$ cat src/rtl/serial_bus_pkg.sv
// Shared types and defaults for the serial bus slave side.
// Command encodings, receive-port states and parameter defaults.
package serial_bus_pkg;

  localparam int SLAVE_ADDR_SIZE_D = 12;
  localparam int WORD_SIZE_D = 8;
  localparam int BURST_SIZE_D = 15;

  localparam logic [1:0] CMD_READ = 2'b00;
  localparam logic [1:0] CMD_WRITE = 2'b01;
  localparam logic [1:0] CMD_B_READ = 2'b10;
  localparam logic [1:0] CMD_B_WRITE = 2'b11;

  typedef enum logic [2:0] {
    S_IDLE,
    S_ADDR,
    S_BURST,
    S_DATA,
    S_RD_REQ
  } state_t;

endpackage

$ cat src/rtl/serial_deser.sv
// LSB-first serial-to-parallel shifter with bit counter.
// word already includes the bit strobed in this cycle.
module serial_deser #(
  parameter int WIDTH = 8
) (
  input  logic             clk,
  input  logic             rst_n,
  input  logic             clr,
  input  logic             strobe,
  input  logic             din,
  output logic [WIDTH-1:0] word,
  output logic             last_bit
);

  localparam int CW = $clog2(WIDTH + 1);

  logic [WIDTH-1:0] sh_q;
  logic [WIDTH-1:0] sh_nxt;
  logic [CW-1:0]    cnt;

  assign sh_nxt = {din, sh_q[WIDTH-1:1]};
  assign word = strobe ? sh_nxt : sh_q;
  assign last_bit = strobe && (cnt == CW'(WIDTH - 1));

  always_ff @(posedge clk or negedge rst_n) begin
    if (!rst_n) begin
      sh_q <= '0;
      cnt  <= '0;
    end else if (clr) begin
      sh_q <= '0;
      cnt  <= '0;
    end else if (strobe) begin
      sh_q <= sh_nxt;
      cnt  <= last_bit ? '0 : cnt + 1'b1;
    end
  end

endmodule

$ cat src/rtl/slave_in_port.sv
// Slave-side receive port: deserializes address, length and data,
// then issues memory writes or a read request for the slave.
module slave_in_port
  import serial_bus_pkg::*;
#(
  parameter int SLAVE_ADDR_SIZE = SLAVE_ADDR_SIZE_D,
  parameter int WORD_SIZE = WORD_SIZE_D,
  parameter int BURST_SIZE = BURST_SIZE_D
) (
  input  logic                       clk,
  input  logic                       rst_n,
  input  logic                       sel,
  input  logic [1:0]                 cmd,
  input  logic                       addr_valid,
  input  logic                       addr_bit,
  input  logic                       burst_valid,
  input  logic                       burst_bit,
  input  logic                       data_valid,
  input  logic                       data_bit,
  input  logic                       mem_busy,
  output logic                       s_ready,
  output logic [SLAVE_ADDR_SIZE-1:0] mem_addr,
  output logic [WORD_SIZE-1:0]       mem_wdata,
  output logic                       mem_we,
  output logic                       rd_req,
  output logic [BURST_SIZE-1:0]      rd_len,
  output logic                       wr_done,
  output logic                       abort
);

  state_t state, state_nxt;

  logic [1:0]                 cmd_q;
  logic                       armed;
  logic [SLAVE_ADDR_SIZE-1:0] aword;
  logic [BURST_SIZE-1:0]      bword;
  logic [WORD_SIZE-1:0]       dword;
  logic [BURST_SIZE-1:0]      widx;
  logic [BURST_SIZE-1:0]      len_eff;
  logic a_last, b_last, d_last;
  logic a_stb, b_stb, d_stb;
  logic active, drop, start, clr;
  logic last_word, rd_go;

  always_comb begin
    unique case (state)
      S_IDLE:   s_ready = 1'b1;
      S_RD_REQ: s_ready = 1'b0;
      default:  s_ready = !mem_busy;
    endcase
  end

  assign active = state inside {S_ADDR, S_BURST, S_DATA};
  assign drop = active && !sel;
  assign start = (state == S_IDLE) && sel && armed;
  assign clr = (state == S_IDLE);

  assign a_stb = (state == S_ADDR) && sel && addr_valid && s_ready;
  assign b_stb = (state == S_BURST) && sel && burst_valid && s_ready;
  assign d_stb = (state == S_DATA) && sel && data_valid && s_ready;

  // A zero burst length still moves one word.
  always_comb begin
    len_eff = BURST_SIZE'(1);
    if (cmd_q[1] && bword != '0) len_eff = bword;
  end

  assign last_word = (widx + 1'b1) == len_eff;
  assign rd_go = (a_last && cmd_q == CMD_READ)
              || (b_last && cmd_q == CMD_B_READ);

  serial_deser #(.WIDTH(SLAVE_ADDR_SIZE)) u_addr (
    .clk(clk), .rst_n(rst_n), .clr(clr), .strobe(a_stb),
    .din(addr_bit), .word(aword), .last_bit(a_last)
  );

  serial_deser #(.WIDTH(BURST_SIZE)) u_burst (
    .clk(clk), .rst_n(rst_n), .clr(clr), .strobe(b_stb),
    .din(burst_bit), .word(bword), .last_bit(b_last)
  );

  serial_deser #(.WIDTH(WORD_SIZE)) u_data (
    .clk(clk), .rst_n(rst_n), .clr(clr), .strobe(d_stb),
    .din(data_bit), .word(dword), .last_bit(d_last)
  );

  always_ff @(posedge clk or negedge rst_n) begin
    if (!rst_n) state <= S_IDLE;
    else state <= state_nxt;
  end

  always_comb begin
    state_nxt = state;
    unique case (state)
      S_IDLE: if (start) state_nxt = S_ADDR;
      S_ADDR: begin
        if (drop) state_nxt = S_IDLE;
        else if (a_last) begin
          if (cmd_q[1]) state_nxt = S_BURST;
          else if (cmd_q[0]) state_nxt = S_DATA;
          else state_nxt = S_RD_REQ;
        end
      end
      S_BURST: begin
        if (drop) state_nxt = S_IDLE;
        else if (b_last)
          state_nxt = cmd_q[0] ? S_DATA : S_RD_REQ;
      end
      S_DATA: begin
        if (drop) state_nxt = S_IDLE;
        else if (d_last && last_word) state_nxt = S_IDLE;
      end
      S_RD_REQ: state_nxt = S_IDLE;
      default:  state_nxt = S_IDLE;
    endcase
  end

  // sel must go low once before another transaction may start.
  always_ff @(posedge clk or negedge rst_n) begin
    if (!rst_n) begin
      armed <= 1'b1;
      cmd_q <= CMD_READ;
    end else begin
      if (!sel) armed <= 1'b1;
      else if (start) armed <= 1'b0;
      if (start) cmd_q <= cmd;
    end
  end

  always_ff @(posedge clk or negedge rst_n) begin
    if (!rst_n) begin
      mem_addr  <= '0;
      mem_wdata <= '0;
      mem_we    <= 1'b0;
      rd_req    <= 1'b0;
      rd_len    <= '0;
      wr_done   <= 1'b0;
      abort     <= 1'b0;
      widx      <= '0;
    end else begin
      mem_we  <= 1'b0;
      rd_req  <= 1'b0;
      wr_done <= 1'b0;
      abort   <= drop;
      if (clr) widx <= '0;
      if (d_last) begin
        mem_we    <= 1'b1;
        mem_wdata <= dword;
        mem_addr  <= aword + SLAVE_ADDR_SIZE'(widx);
        wr_done   <= last_word;
        widx      <= widx + 1'b1;
      end
      if (rd_go) begin
        rd_req   <= 1'b1;
        mem_addr <= aword;
        rd_len   <= len_eff;
      end
    end
  end

endmodule

$ cat config.mk
export PLATFORM = asap7
export DESIGN_NAME = slave_in_port
export DESIGN_NICKNAME = d
export VERILOG_FILES = /design/src/rtl/serial_bus_pkg.sv /design/src/rtl/serial_deser.sv /design/src/rtl/slave_in_port.sv
export SDC_FILE = /design/constraint.sdc
export NUM_CORES = 1
export LEC_CHECK = 0
export ABC_AREA = 1
export BUFFER_PORTS_ARGS = -buffer_cell BUFx2_ASAP7_75t_R
export CAP_MARGIN = 20
export CORE_MARGIN = 1
export CORE_UTILIZATION = 56
export CORNER = TC
export DETAILED_ROUTE_END_ITERATION = 6
export GPL_TIMING_DRIVEN = 0
export PLACE_DENSITY = 0.79
export REMOVE_ABC_BUFFERS = 1
export SETUP_SLACK_MARGIN = 20.0
export SYNTH_ARGS = -nofsm -noshare
export SYNTH_HDL_FRONTEND = slang
export SYNTH_SLANG_ARGS = --single-unit
$ cat constraint.sdc
# times in ps, capacitances in fF
create_clock -name clk -period 550 [get_ports clk]
set_input_delay 110 -clock clk [delete_from_list [all_inputs] [get_ports clk]]
set_output_delay 110 -clock clk [all_outputs]
set_load 2 [all_outputs]
== Word level (Yosys, flattened, before mapping) ==
Cells that the tools add are included.

* Register bits after elaboration: 107
* Input bits: 12

* Add/sub/neg operators: 5
* Eq/ne operators: 14
* Muxes and demuxes: 36
* Reductions and logical operators: 32

{| class="wikitable"
|+ Operators by type and width
! cell !! count
|-
| 15-bit 2-to-1 mux || 5
|-
| 12-bit 2-to-1 mux || 4
|-
| 4-bit 2-to-1 mux || 9
|-
| 3-bit 2-to-1 mux || 9
|-
| 1-bit logical AND || 19
|-
| 8-bit 2-to-1 mux || 2
|-
| 15-bit by 1-bit adder with 15-bit output (second input constant) || 1
|-
| 15-bit == test || 1
|-
| 15-bit nonzero test || 1
|-
| 12-bit adder || 1
|-
| 4-bit by 1-bit adder with 4-bit output (second input constant) || 3
|-
| 3-bit one-hot mux with 4 select lines || 1
|-
| 2-bit nonzero test || 5
|-
| 4-bit == test (second input constant) || 2
|-
| 3-bit by 2-bit == test with 1-bit output (second input constant) || 2
|-
| 3-bit != test (second input constant) || 2
|-
| 1-bit 2-to-1 mux || 5
|-
| 4-bit by 3-bit == test with 1-bit output (second input constant) || 1
|-
| 4-bit AND reduction || 1
|-
| 3-bit by 1-bit == test with 1-bit output (second input constant) || 1
|-
| 3-bit == test (second input constant) || 1
|-
| 3-bit logical NOT || 1
|-
| 3-bit by 2-bit != test with 1-bit output (second input constant) || 1
|-
| 3-bit nonzero test || 1
|-
| 7 further kinds || 8
|}

== Depth between registers and ports, before layout ==
Gate-level depths: netlist of the first run.

* Depth after elaboration: 13
* Mapped depth: 21

== Modules after synthesis ==
A second synthesis of the first run with hierarchy kept.

* Cells, all modules: 732
* Area total of the unflattened synthesis: 99.377 um^2

{| class="wikitable"
|+ By module, submodules not included
! module !! times used !! cells each !! area each (um^2) !! sequential area each (um^2)
|-
| slave_in_port || 1 || 496 || 62.388 || 22.745
|-
| serial_deser at u_burst || 1 || 97 || 15.294 || 7.203
|-
| serial_deser at u_addr || 1 || 84 || 12.772 || 6.065
|-
| serial_deser at u_data || 1 || 55 || 8.923 || 4.549
|}

== Worst setup path before layout of the first run ==
Ideal clock, no wire load.

* Path kind: in2reg
* Start point: input port mem_busy
* End point: register mem_addr[10]
* Data arrival time: 553.2 ps
* Setup slack: -26.2 ps
* Stages on the path: 18
* Buffers on the path: 2
* Path through: AOI21x1 INVx1 NAND2x2 BUFx6f NAND2x1 BUFx2 AO21x1 NOR2x1 FAx1 FAx1 FAx1 OR3x1 AO21x1 NOR2x1 OAI21x1 OAI21x1 OAI21x1 OAI21x1

* Cells in the longest elaborated chain, start to end: 7

{| class="wikitable"
|+ Ends and longest elaborated chain
! element !! line !! text
|-
| from (decl) || slave_in_port.sv:20 || <nowiki>input logic mem_busy,</nowiki>
|-
| 1-bit logical NOT * || slave_in_port.sv:49 || <nowiki>default: s_ready = !mem_busy;</nowiki>
|-
| 1-bit one-hot mux with 2 select lines * || slave_in_port.sv:46 || <nowiki>unique case (state)</nowiki>
|-
| 1-bit logical AND (on tied branches) || slave_in_port.sv:58, slave_in_port.sv:59 ||
|-
| 12-bit 2-to-1 mux / 1-bit logical AND (equally long branches) || serial_deser.sv:22, serial_deser.sv:23 ||
|-
| 12-bit adder, or another cell as far along || slave_in_port.sv:149 || <nowiki>mem_addr <= aword + SLAVE_ADDR_SIZE'(widx);</nowiki>
|-
| 12-bit 2-to-1 mux / 1-bit logical OR (equally long branches) || slave_in_port.sv:146, slave_in_port.sv:70 ||
|-
| 12-bit 2-to-1 mux / 2-bit nonzero test (equally long branches) || n/a ||
|-
| to (signal assigned) || slave_in_port.sv:149 ||
|-
| to (signal assigned) || slave_in_port.sv:155 || <nowiki>mem_addr <= aword;</nowiki>
|-
| to (decl) || slave_in_port.sv:22 || <nowiki>output logic [SLAVE_ADDR_SIZE-1:0] mem_addr,</nowiki>
|}

Mark *: on every way between the ends. The rest lies on a longest branch, timed or not. The select of a mux whose other input is x is not followed.
A chain may end at the register's enable or synchronous reset.

== Final worst setup path of the first run ==
* Start point: register state[1]
* End point: register state[0]

* Cells in the longest elaborated chain, start to end: 12

{| class="wikitable"
|+ Ends and longest elaborated chain
! element !! line !! text
|-
| from (decl) || slave_in_port.sv:31 || <nowiki>state_t state, state_nxt;</nowiki>
|-
| from (signal assigned) || slave_in_port.sv:89 || <nowiki>else state <= state_nxt;</nowiki>
|-
| parallel branches: the longest is 12 deep, another holds 15-bit 2-to-1 mux || n/a ||
|}

Several ways; the timed one is not identified.

==> impl_metrics.json, run 1 <==
{
  "clkPwrFrac": 0.162,
  "fp.dieH_um": 15.7,
  "synth-warning-count": 1,
  "grt_overflow": 0,
  "timing.rr.start": "state[1]",
  "finalMaxSlewViolations": 0,
  "wl_per_cell_um": 1.85,
  "numCtsBuffers": 9,
  "fmax_ghz": 1.93,
  "boundaryPins": 52,
  "place_area_um2": 115,
  "whs_ps": 45.5,
  "grt_pass1_vias": 6665,
  "hold_buffers": 0,
  "worstPathRequired_ps": 607,
  "p_switching_uw": 387,
  "place_ws_ps": -300,
  "hpwl_um": 1410,
  "drcViolationCount": 0,
  "synth_common_cells": "152 x INVx1, 119 x NOR2x1, 107 x DFFASRHQNx1",
  "antenna_cells": 0,
  "path_clk_slew_ps": 34,
  "final_area_um2": 124,
  "area_growth_pct": 17.5,
  "combPwrFrac": 0.586,
  "crit_path_top_delay_cell": "DFFASRHQNx1",
  "cp-start-kind": "flop",
  "cts_tree": "built",
  "setup-tns-final_ps": 0,
  "fin_cells": 1112,
  "synthDistinctLibCells": 36,
  "critical-path-max-stage-delay_ps": 72,
  "ys_ff_latch": 107,
  "gp_congestion": 0.581,
  "grt_max_degree": 43,
  "maxCapViolCount": 0,
  "die_x_um": 15.7,
  "multi_input_comb_area_um2": 57.2,
  "slew_headroom": 0.314,
  "async_flop_share": 1.00,
  "coreArea_um2": 184,
  "num-fill-cells": 963,
  "die_area_um2": 247,
  "start_util": 0.571,
  "tightest_slew_ps": 219,
  "nets": 1022,
  "drt_iter0_markers": 130,
  "period_share": 0.942,
  "num_rows": 50,
  "drt-pass1-iter-count": 4,
  "clock_sinks": 107,
  "intPower_uw": 371,
  "yosys.area.top_type": "DFFASRHQNx1",
  "crit_type": "reg2reg",
  "htreeDepth": 3,
  "wl_m4_um": 240,
  "clock_latency_ps": 70,
  "ctsLongestPathBuffers": 2,
  "yosysMostFrequentCell": "INVx1",
  "port_buffers": 51,
  "cp-startpoint": "state[1]",
  "drive_gt1_frac": 0.219,
  "status": "completed",
  "synthCells": 817,
  "ys_top_cells_by_area": "DFFASRHQNx1 38%, NOR2x1 9.9%, NAND2x1 6.5%",
  "vias_per_cell": 6.77,
  "ir_drop_mv": 2.57,
  "antenna_left": 0,
  "p_per_area_nw_per_um2": 6120,
  "swShare": 0.510,
  "rsz0062_at_grt": "true",
  "dr_wl_m3_um": 1030,
  "skew_ps": 6.20,
  "pwr-share-seq": 0.252,
  "fin_ws_ps": 31.8,
  "ys_seq_area_frac": 0.385,
  "dpl.cell_count": 1044,
  "setup_viol": 0,
  "vias": 7525,
  "ff_latch_area_um2": 40.6,
  "min-delay-path-class": "in2async",
  "grt_pass1_wl_um": 3230,
  "drt-m2-wl_um": 752,
  "synth_ff_type": "DFFASRHQNx1",
  "crit_top_cell": "NAND2x1",
  "cp_max_fo": 11,
  "worstPathArrival_ps": 575,
  "netlist_area_um2": 105,
  "post-route-min-period_ps": 518,
  "wirelength_um": 2060,
  "synth_area_per_cell_um2": 0.129,
  "grt_util_all_layers": 0.101,
  "worstPathCellList": "BUFx3, BUFx3, NAND3x2, NAND2x2, BUFx6f, BUFx12f, NAND3x1, NAND2x1, NAND2x1, NOR2x1, NAND2x1, OAI21x1, BUFx6f, OAI21x1, NAND2x1, NAND2x1, INVx1, NAND2x1, NOR2x1, AOI21x1, OAI21x1, NAND2x1",
  "p_leak_uw": 0.0999,
  "cts-root-buf": "BUFx4",
  "yosysTopAreaCellShare": 0.385,
  "crit_path_end_kind": "flop",
  "final_hold_viol_count": 0
}
-- path summary, 6_finish.rpt --
check                      cells past startpoint              to  slack [ps]
max reg2reg                                   22        state[0]          32
max                                           22        state[0]          32
min in group clk                               2        cmd_q[1]          56
min reg2reg                                    1   u_data.cnt[1]          57
min                                            1  u_burst.cnt[2]          45
max in group asynchronous                      2           armed         405
-- cell usage in the layout (no fill, tap or decap), drive strengths merged, types with 17 or more instances in the layout --
cell / instances
AO32: 19
NAND3: 34
BUF: 113
AO21: 63
NOR2: 125
DFFASRHQN: 107
AND2: 29
NAND2: 82
AND3: 30
OA21: 17
OAI21: 39
TIEHI: 107
XOR2: 17
INV: 157
AOI21: 18
-- stage by stage --
step            util  power, uW
3_5_place_dp   0.621        532
2_1_floorplan      -        480
6_report       0.671        758
5_1_grt        0.671        784
3_3_place_gp   0.616        524
4_1_cts        0.652        707
-- state kept, by name, indices dropped and copies added, names as in the netlist --
signal        count
abort             1
armed             1
cmd_q             2
mem_addr         12
mem_wdata         8
mem_we            1
rd_len           15
rd_req            1
state             3
u_addr.cnt        4
u_addr.sh_q      12
u_burst.cnt       4
u_burst.sh_q     15
u_data.cnt        4
u_data.sh_q       8
widx             15
wr_done           1
-- worst max-delay path: cells and delay by family, from the launching register on --
kind,cells,cell delay (ps)
and+or+nand+nor,12,217
buffers and inverters,6,134
AOI/OAI and AO/OA,4,67
DFF,1,72
-- cells by family after synthesis --
logic type / after synthesis / share of synthesized area
flip-flops: 107 / 0.385
other: 1 / 0.000415
XOR/XNOR: 18 / 0.0274
adder cells (fa/ha/maj): 5 / 0.00830
buffers and inverters: 187 / 0.0923
AND/OR/NAND/NOR: 321 / 0.302
AO/OA/AOI/OAI: 178 / 0.185
-- power groups by stage --
stage	Combinational (uW)	Sequential, uW	Clock [uW]
after floorplan	281	199	0
after global placement	323	202	0
after detailed placement	330	202	0
after CTS	392	190	124
after global routing	462	192	130
final	444	191	123
-- metal layers --
metal  vias up  global-route usage  share of wire
M7           -                   0              0
M6           0                   0              0
M5           0              0.0260          0.019
M4          44              0.0237           0.12
M3         467               0.201           0.50
M2        4137               0.243           0.37
M1        2877                   -              -
-- timing repair --
action | CTS | global route
setup buffers | 29 | 18
endpoints found under the hold margin | 0 | 0
gates cloned | 4 | 1
endpoints found under the setup margin | 72 | 8
gates resized for setup | 10 | 27
pin swaps | 14 | 22
-- cell type report --
type                            count  share of cell area
Multi-Input combinational cell    526               0.462
Clock inverter                      5             0.00789
Timing Repair Buffer              102              0.0773
Inverter                          154              0.0550
Sequential cell                   107               0.328
Tap cell                          100              0.0236
Tie cell                          107              0.0378
Clock buffer                       11             0.00860
Power figures use the tool's default switching activity.
==> run 2, diff against run 1 <==
--- a/config.mk
+++ b/config.mk
@@ -9,13 +9,15 @@
 export BUFFER_PORTS_ARGS = -buffer_cell BUFx2_ASAP7_75t_R
 export CAP_MARGIN = 20
 export CORE_MARGIN = 1
-export CORE_UTILIZATION = 56
+export CORE_UTILIZATION = 55
 export CORNER = TC
 export DETAILED_ROUTE_END_ITERATION = 6
 export GPL_TIMING_DRIVEN = 0
-export PLACE_DENSITY = 0.79
+export PLACE_DENSITY = 0.78
 export REMOVE_ABC_BUFFERS = 1
 export SETUP_SLACK_MARGIN = 20.0
 export SYNTH_ARGS = -nofsm -noshare
 export SYNTH_HDL_FRONTEND = slang
+export SYNTH_HIERARCHICAL = 1
+export SYNTH_MINIMUM_KEEP_SIZE = 0
 export SYNTH_SLANG_ARGS = --single-unit
==> run 2 against run 1 <==
The run now ends with negative setup slack unresolved. Clock-buffer cell count increased by 2. Maximum frequency shrank 6.0%. Critical path type unchanged. Non-clock buffer count up 11. First-iteration DRC count up 56%. Core utilization down 0.85 points.
==> impl_metrics.json, run 2 <==
{
  "ys_ff_latch": 107,
  "ctsLongestPathBuffers": 2,
  "synth_area_per_cell_um2": 0.136,
  "status": "finished with violations",
  "hold_buffers": 0,
  "fin_ws_ps": -1.04,
  "antenna_left": 0,
  "fmax_ghz": 1.81,
  "drive_gt1_frac": 0.301,
  "async_flop_share": 1.00,
  "final_cell_mix": "113 x INVx1, 107 x DFFASRHQNx1, 107 x TIEHIx1, 82 x NOR2x1, 60 x AND2x2",
  "p_leak_uw": 0.100,
  "clock_latency_ps": 68,
  "antenna_cells": 0,
  "maxCapViolCount": 0,
  "numCtsBuffers": 9,
  "min-delay-path-class": "in2async",
  "timing.rr.start": "state[0]",
  "die_x_um": 15.4,
  "cts-root-buf": "BUFx4",
  "drcViolationCount": 0,
  "worstPathRequired_ps": 600,
  "grt_max_degree": 41,
  "die_area_um2": 238,
  "final_hold_viol_count": 0,
  "fp.dieH_um": 15.4,
  "hpwl_um": 1270,
  "post-route-min-period_ps": 551,
  "vias": 6772,
  "num-fill-cells": 933,
  "drt_iter0_markers": 203,
  "reg.largest.list": "rd_len x15, u_burst/sh_q x15, widx x15",
  "ys_top_cells_by_area": "DFFASRHQNx1 41%, NOR2x1 7.2%, AND2x2 5.5%",
  "grt_util_all_layers": 0.0940,
  "yosysMostFrequentCell": "INVx1",
  "path_clk_slew_ps": 29,
  "cp_max_fo": 6,
  "rsz0062_at_grt": "true",
  "boundaryPins": 52,
  "netlist_area_um2": 99.4,
  "layout_commonest_cell": "INVx1",
  "synth-warning-count": 35,
  "htreeDepth": 3,
  "synthDistinctLibCells": 42,
  "power_uw": 991,
  "rr_worst_depth": 22,
  "wl_per_cell_um": 1.76,
  "period_share": 1.00,
  "port_buffers": 51,
  "synth_ff_type": "DFFASRHQNx1",
  "whs_ps": 47.7,
  "tightest_slew_ps": 168,
  "worstPathArrival_ps": 601,
  "finalMaxSlewViolations": 0,
  "r2r-end": "state[1]",
  "nets": 951,
  "crit_type": "reg2reg",
  "start_util": 0.561,
  "ir_drop_mv": 2.44,
  "slew_headroom": 0.473,
  "cts_tree": "built",
  "yosysTopAreaCellShare": 0.408,
  "p_per_area_nw_per_um2": 8440,
  "r2r_slack_ps": -1,
  "ys_seq_area_frac": 0.408,
  "grt_pass1_wl_um": 2940,
  "grt_overflow": 0,
  "gp_congestion": 0.558,
  "yosys.area.top_type": "DFFASRHQNx1",
  "grt_pass1_vias": 6250,
  "skew_ps": 5.25,
  "cp-start-kind": "flop",
  "synthCells": 732,
  "crit_path_end_kind": "flop",
  "clock_sinks": 107,
  "vias_per_cell": 6.53,
  "wirelength_um": 1830,
  "violations": "negative setup slack",
  "synth_common_cells": "117 x INVx1, 107 x DFFASRHQNx1, 82 x NOR2x1",
  "coreArea_um2": 177,
  "setup_viol": 1,
  "drt-pass1-iter-count": 3,
  "area_growth_pct": 18.1,
  "num_rows": 49
}
==> run 2: cell count changes after synthesis, moves of 7 or more <==
| cell | before | now |
|---|---|---|
| NAND2x1 | 78 | 61 |
| AND2x2 | 29 | 62 |
| OAI21x1 | 39 | 28 |
| AO21x1 | 63 | 48 |
| NOR2x1 | 119 | 82 |
| INVx1 | 152 | 117 |
| AND3x1 | 30 | 18 |
| NAND3x1 | 33 | 14 |
| BUFx2 | 23 | 16 |
| AND2x4 | 0 | 22 |
| AO32x1 | 19 | 8 |
| AOI21x1 | 18 | 37 |
| OA21x2 | 17 | 8 |
==> run 2: cell type report <==
class / count / area, um^2 / area share
timing repair buffer: 113 / 10.2 / 0.0869
tie: 107 / 4.68 / 0.0399
multi-input combinational: 475 / 51.7 / 0.441
sequential: 107 / 40.6 / 0.346
tap: 98 / 2.86 / 0.0243
timing repair inverter: 1 / 0.0729 / 0.000621
inverter: 122 / 5.67 / 0.0483
clock buffer: 13 / 1.55 / 0.0132
clock inverter: 1 / 0.0875 / 0.000745
==> run 2: worst max-delay path by stage <==
stage / cells past startpoint / startpoint / endpoint / slack (ps)
2_1_floorplan: 18 / state[2] / state[1] / -159
3_3_place_gp: 18 / state[2] / state[1] / -248
3_5_place_dp: 18 / state[2] / state[1] / -248
4_1_cts: 21 / state[0] / state[1] / -8
5_1_grt: 22 / state[0] / state[1] / -19
6_report: 22 / state[0] / state[1] / -1
==> run 2: layer usage <==
layer | vias to the layer above | wire (um) | GRT usage
M1 | 2603 | - | -
M2 | 3772 | 668 | 0.208
M3 | 340 | 973 | 0.201
M4 | 57 | 136 | 0.0191
M5 | 0 | 50 | 0.0281
M6 | 0 | 0 | 0
M7 | - | 0 | 0
==> run 2: cell families (layout without fill, tap and decap cells) <==
logic type | count (synthesis) | count (layout) | share of synthesized area
DFF | 107 | 107 | 0.408
other | 4 | 107 | 0.00176
AOI/OAI and AO/OA | 157 | 157 | 0.174
buffers and inverters | 148 | 250 | 0.0811
xor gates and xnor gates | 24 | 24 | 0.0392
and+or+nand+nor | 287 | 289 | 0.287
adders and majority gates | 5 | 5 | 0.00880
==> run 2: critical path, cell delays in order, from the launching register on <==
cell and delay [ps]:
DFFASRHQNx1 65, BUFx3 26, BUFx6f 18, AND2x4 20, OAI21x1 22, AND4x2 59, BUFx6f 28, NOR2x1 12
AO21x2 28, NOR2x1 13, NAND2x1 11, NOR2x1 13, AOI21x1 24, BUFx3 36, NAND2x2 15, NOR2x1 13
OAI21x1 22, NOR2x1 16, NAND3x1 20, NOR2x1 16, AOI21x1 20, NOR2x1 17, AOI21x1 14
==> run 2: what timing repair did <==
item / CTS / global route
cloned: 3 / 1
pin swaps: 33 / 30
resized for setup: 30 / 7
setup buffers: 36 / 21
setup endpoints to repair: 47 / 10
==> run 2: power by group <==
part	switching, uW	internal, uW	leakage (uW)
Clock	72.7	52.1	0.00203
Sequential	36.2	247	0.0161
Combinational	319	263	0.0822
==> run 2: through the flow <==
step / setup TNS (ps) / area, um^2 / utilization / instances / setup WS, ps
2_1_floorplan: -2301 / 101 / - / 809 / -159
3_3_place_gp: -6142 / 108 / 0.609 / 958 / -248
3_5_place_dp: -4444 / 109 / 0.615 / 962 / -248
4_1_cts: -14.0 / 115 / 0.650 / 1015 / -8.37
5_1_grt: -72.5 / 117 / 0.663 / 1037 / -18.6
6_report: -1.04 / 117 / 0.663 / 1037 / -1.04
==> run 3, diff against run 2 <==
--- a/config.mk
+++ b/config.mk
@@ -13,7 +13,7 @@
 export CORNER = TC
 export DETAILED_ROUTE_END_ITERATION = 6
 export GPL_TIMING_DRIVEN = 0
-export PLACE_DENSITY = 0.78
+export PLACE_DENSITY_LB_ADDON = 0.15
 export REMOVE_ABC_BUFFERS = 1
 export SETUP_SLACK_MARGIN = 20.0
 export SYNTH_ARGS = -nofsm -noshare
==> run 3 against run 2 <==
The run still ends with negative setup slack unresolved. Via count rose by 2.3%. Sequential cell count did not move. Core utilization rose by 0.70 points. Maximum frequency fell by 0.94%. Register-to-register slack got worse by 5 ps. Largest power group unchanged. Critical path type unchanged.
==> impl_metrics.json, run 3 (synthesis results as in run 2) <==
{
  "coreArea_um2": 177,
  "hpwl_um": 1280,
  "crit_path_end_kind": "flop",
  "worstPathRequired_ps": 603,
  "violations": "negative setup slack",
  "setup_viol": 5,
  "ir_drop_mv": 2.60,
  "finalMaxSlewViolations": 0,
  "final_cell_mix": "113 x INVx1, 107 x DFFASRHQNx1, 107 x TIEHIx1, 81 x NOR2x1, 60 x AND2x2",
  "period_share": 1.01,
  "boundaryPins": 52,
  "crit_path_end": "state[1]",
  "cp-startpoint": "state[0]",
  "numCtsBuffers": 9,
  "dr_wl_m3_um": 976,
  "drcViolationCount": 0,
  "tightest_slew_ps": 163,
  "grt_util_all_layers": 0.0976,
  "dpl.cell_count": 960,
  "wirelength_um": 1870,
  "post-route-min-period_ps": 556,
  "gp_congestion": 0.544,
  "r2r-end": "state[1]",
  "drive_gt1_frac": 0.306,
  "reg.largest.list": "rd_len x15, u_burst/sh_q x15, widx x15",
  "nets": 957,
  "final_hold_viol_count": 0,
  "start_util": 0.561,
  "r2r_slack_ps": -6,
  "min-delay-path-class": "in2async",
  "die_area_um2": 238,
  "area_growth_pct": 19.4,
  "p_leak_uw": 0.102,
  "clock_sinks": 107,
  "fmax_ghz": 1.80,
  "vias_per_cell": 6.63,
  "status": "finished with violations",
  "maxCapViolCount": 0,
  "drt_iter0_markers": 124,
  "antenna_left": 0,
  "rsz0062_at_grt": "true",
  "die_x_um": 15.4,
  "drt-m2-wl_um": 715,
  "grt_overflow": 0,
  "cp-start-kind": "flop",
  "timing.rr.start": "state[0]",
  "antenna_cells": 0,
  "wl_per_cell_um": 1.79,
  "grt_max_degree": 46,
  "grt_pass1_wl_um": 3070,
  "fp.dieH_um": 15.4,
  "crit_type": "reg2reg",
  "path_clk_slew_ps": 29,
  "port_buffers": 51,
  "fin_cells": 1045,
  "layout_commonest_cell": "INVx1",
  "drt-pass1-iter-count": 4,
  "rr_worst_depth": 22,
  "fin_ws_ps": -6.27,
  "whs_ps": 45.6,
  "vias": 6930,
  "clock_latency_ps": 68,
  "cts_tree": "built",
  "cp_max_fo": 7,
  "grt_pass1_vias": 6419,
  "ctsLongestPathBuffers": 2,
  "skew_ps": 5.46,
  "htreeDepth": 3,
  "slew_headroom": 0.491,
  "num_rows": 49,
  "cts-root-buf": "BUFx4",
  "worstPathArrival_ps": 609,
  "wl_m4_um": 127,
  "p_per_area_nw_per_um2": 8670
}
## run 3: layout make-up
class                           instances  area, um^2
Clock inverter                          2       0.146
Multi-Input combinational cell        475        51.8
Clock buffer                           14        1.81
Tap cell                               98        2.86
Fill cell                             901        58.5
Tie cell                              107        4.68
Inverter                              122        5.69
Sequential cell                       107        40.6
Timing Repair inverter                  1      0.0875
Timing Repair Buffer                  119        11.0
## run 3: how the worst min path moves through the flow
stage | start | endpoint | slack (ps) | depth (start not counted)
after global routing | rst_n | mem_wdata[1] | 42 | 1
after global placement | u_data/cnt[3] | u_data/cnt[3] | 56 | 1
after floorplan | u_data/cnt[3] | u_data/cnt[3] | 54 | 1
after detailed placement | mem_addr[7] | mem_addr[7] | 57 | 1
after CTS | rst_n | mem_wdata[1] | 45 | 1
final | rst_n | mem_wdata[1] | 46 | 1
## run 3: power by group
part	switching, uW	total (uW)	leakage, uW	internal [uW]
Sequential	37.0	284	0.0161	247
Combinational	326	606	0.0838	280
Clock	75.2	138	0.00252	63.3
Total	438	1030	0.102	590
## run 3: timing repair
action | in CTS | in global routing
hold buffers | 0 | 0
gates cloned | 4 | 0
pin swaps | 47 | 16
endpoints found under the setup margin | 47 | 9
gates resized for setup | 42 | 3
setup buffers | 55 | 10
## run 3: metrics by stage
stage | power (uW) | util | setup slack (ps) | TNS [ps] | area (um^2)
3_3_place_gp | 751 | 0.609 | -244 | -6179 | 108
4_1_cts | 1010 | 0.664 | 0.455 | 0 | 118
5_1_grt | 1070 | 0.670 | -22.7 | -123 | 119
3_5_place_dp | 759 | 0.613 | -247 | -6331 | 109
6_report | 1030 | 0.670 | -6.27 | -17.2 | 119
2_1_floorplan | 677 | - | -159 | -2301 | 101
## run 3: routing by layer
layer,global-route usage,share of wire
M7,0,0
M6,0,0
M5,0.0290,0.029
M4,0.0150,0.068
M3,0.206,0.52
M2,0.226,0.38
## run 3: worst max-delay path, stage by stage (launching register included)
cell and delay (ps):
DFFASRHQNx1 66, BUFx3 27, BUFx6f 18, AND2x4 19, OAI21x1 25, AND4x2 56, BUFx6f 27, NOR2x2 10
AO21x2 31, INVx2 9, NAND2x1 10, NOR2x1 15, AOI21x1 25, BUFx6f 34, BUFx12f 21, AO21x1 22
NAND2x1 15, NOR2x1 14, NAND2x1 22, NOR3x1 19, AOI21x1 22, NOR2x1 16, AOI21x1 14
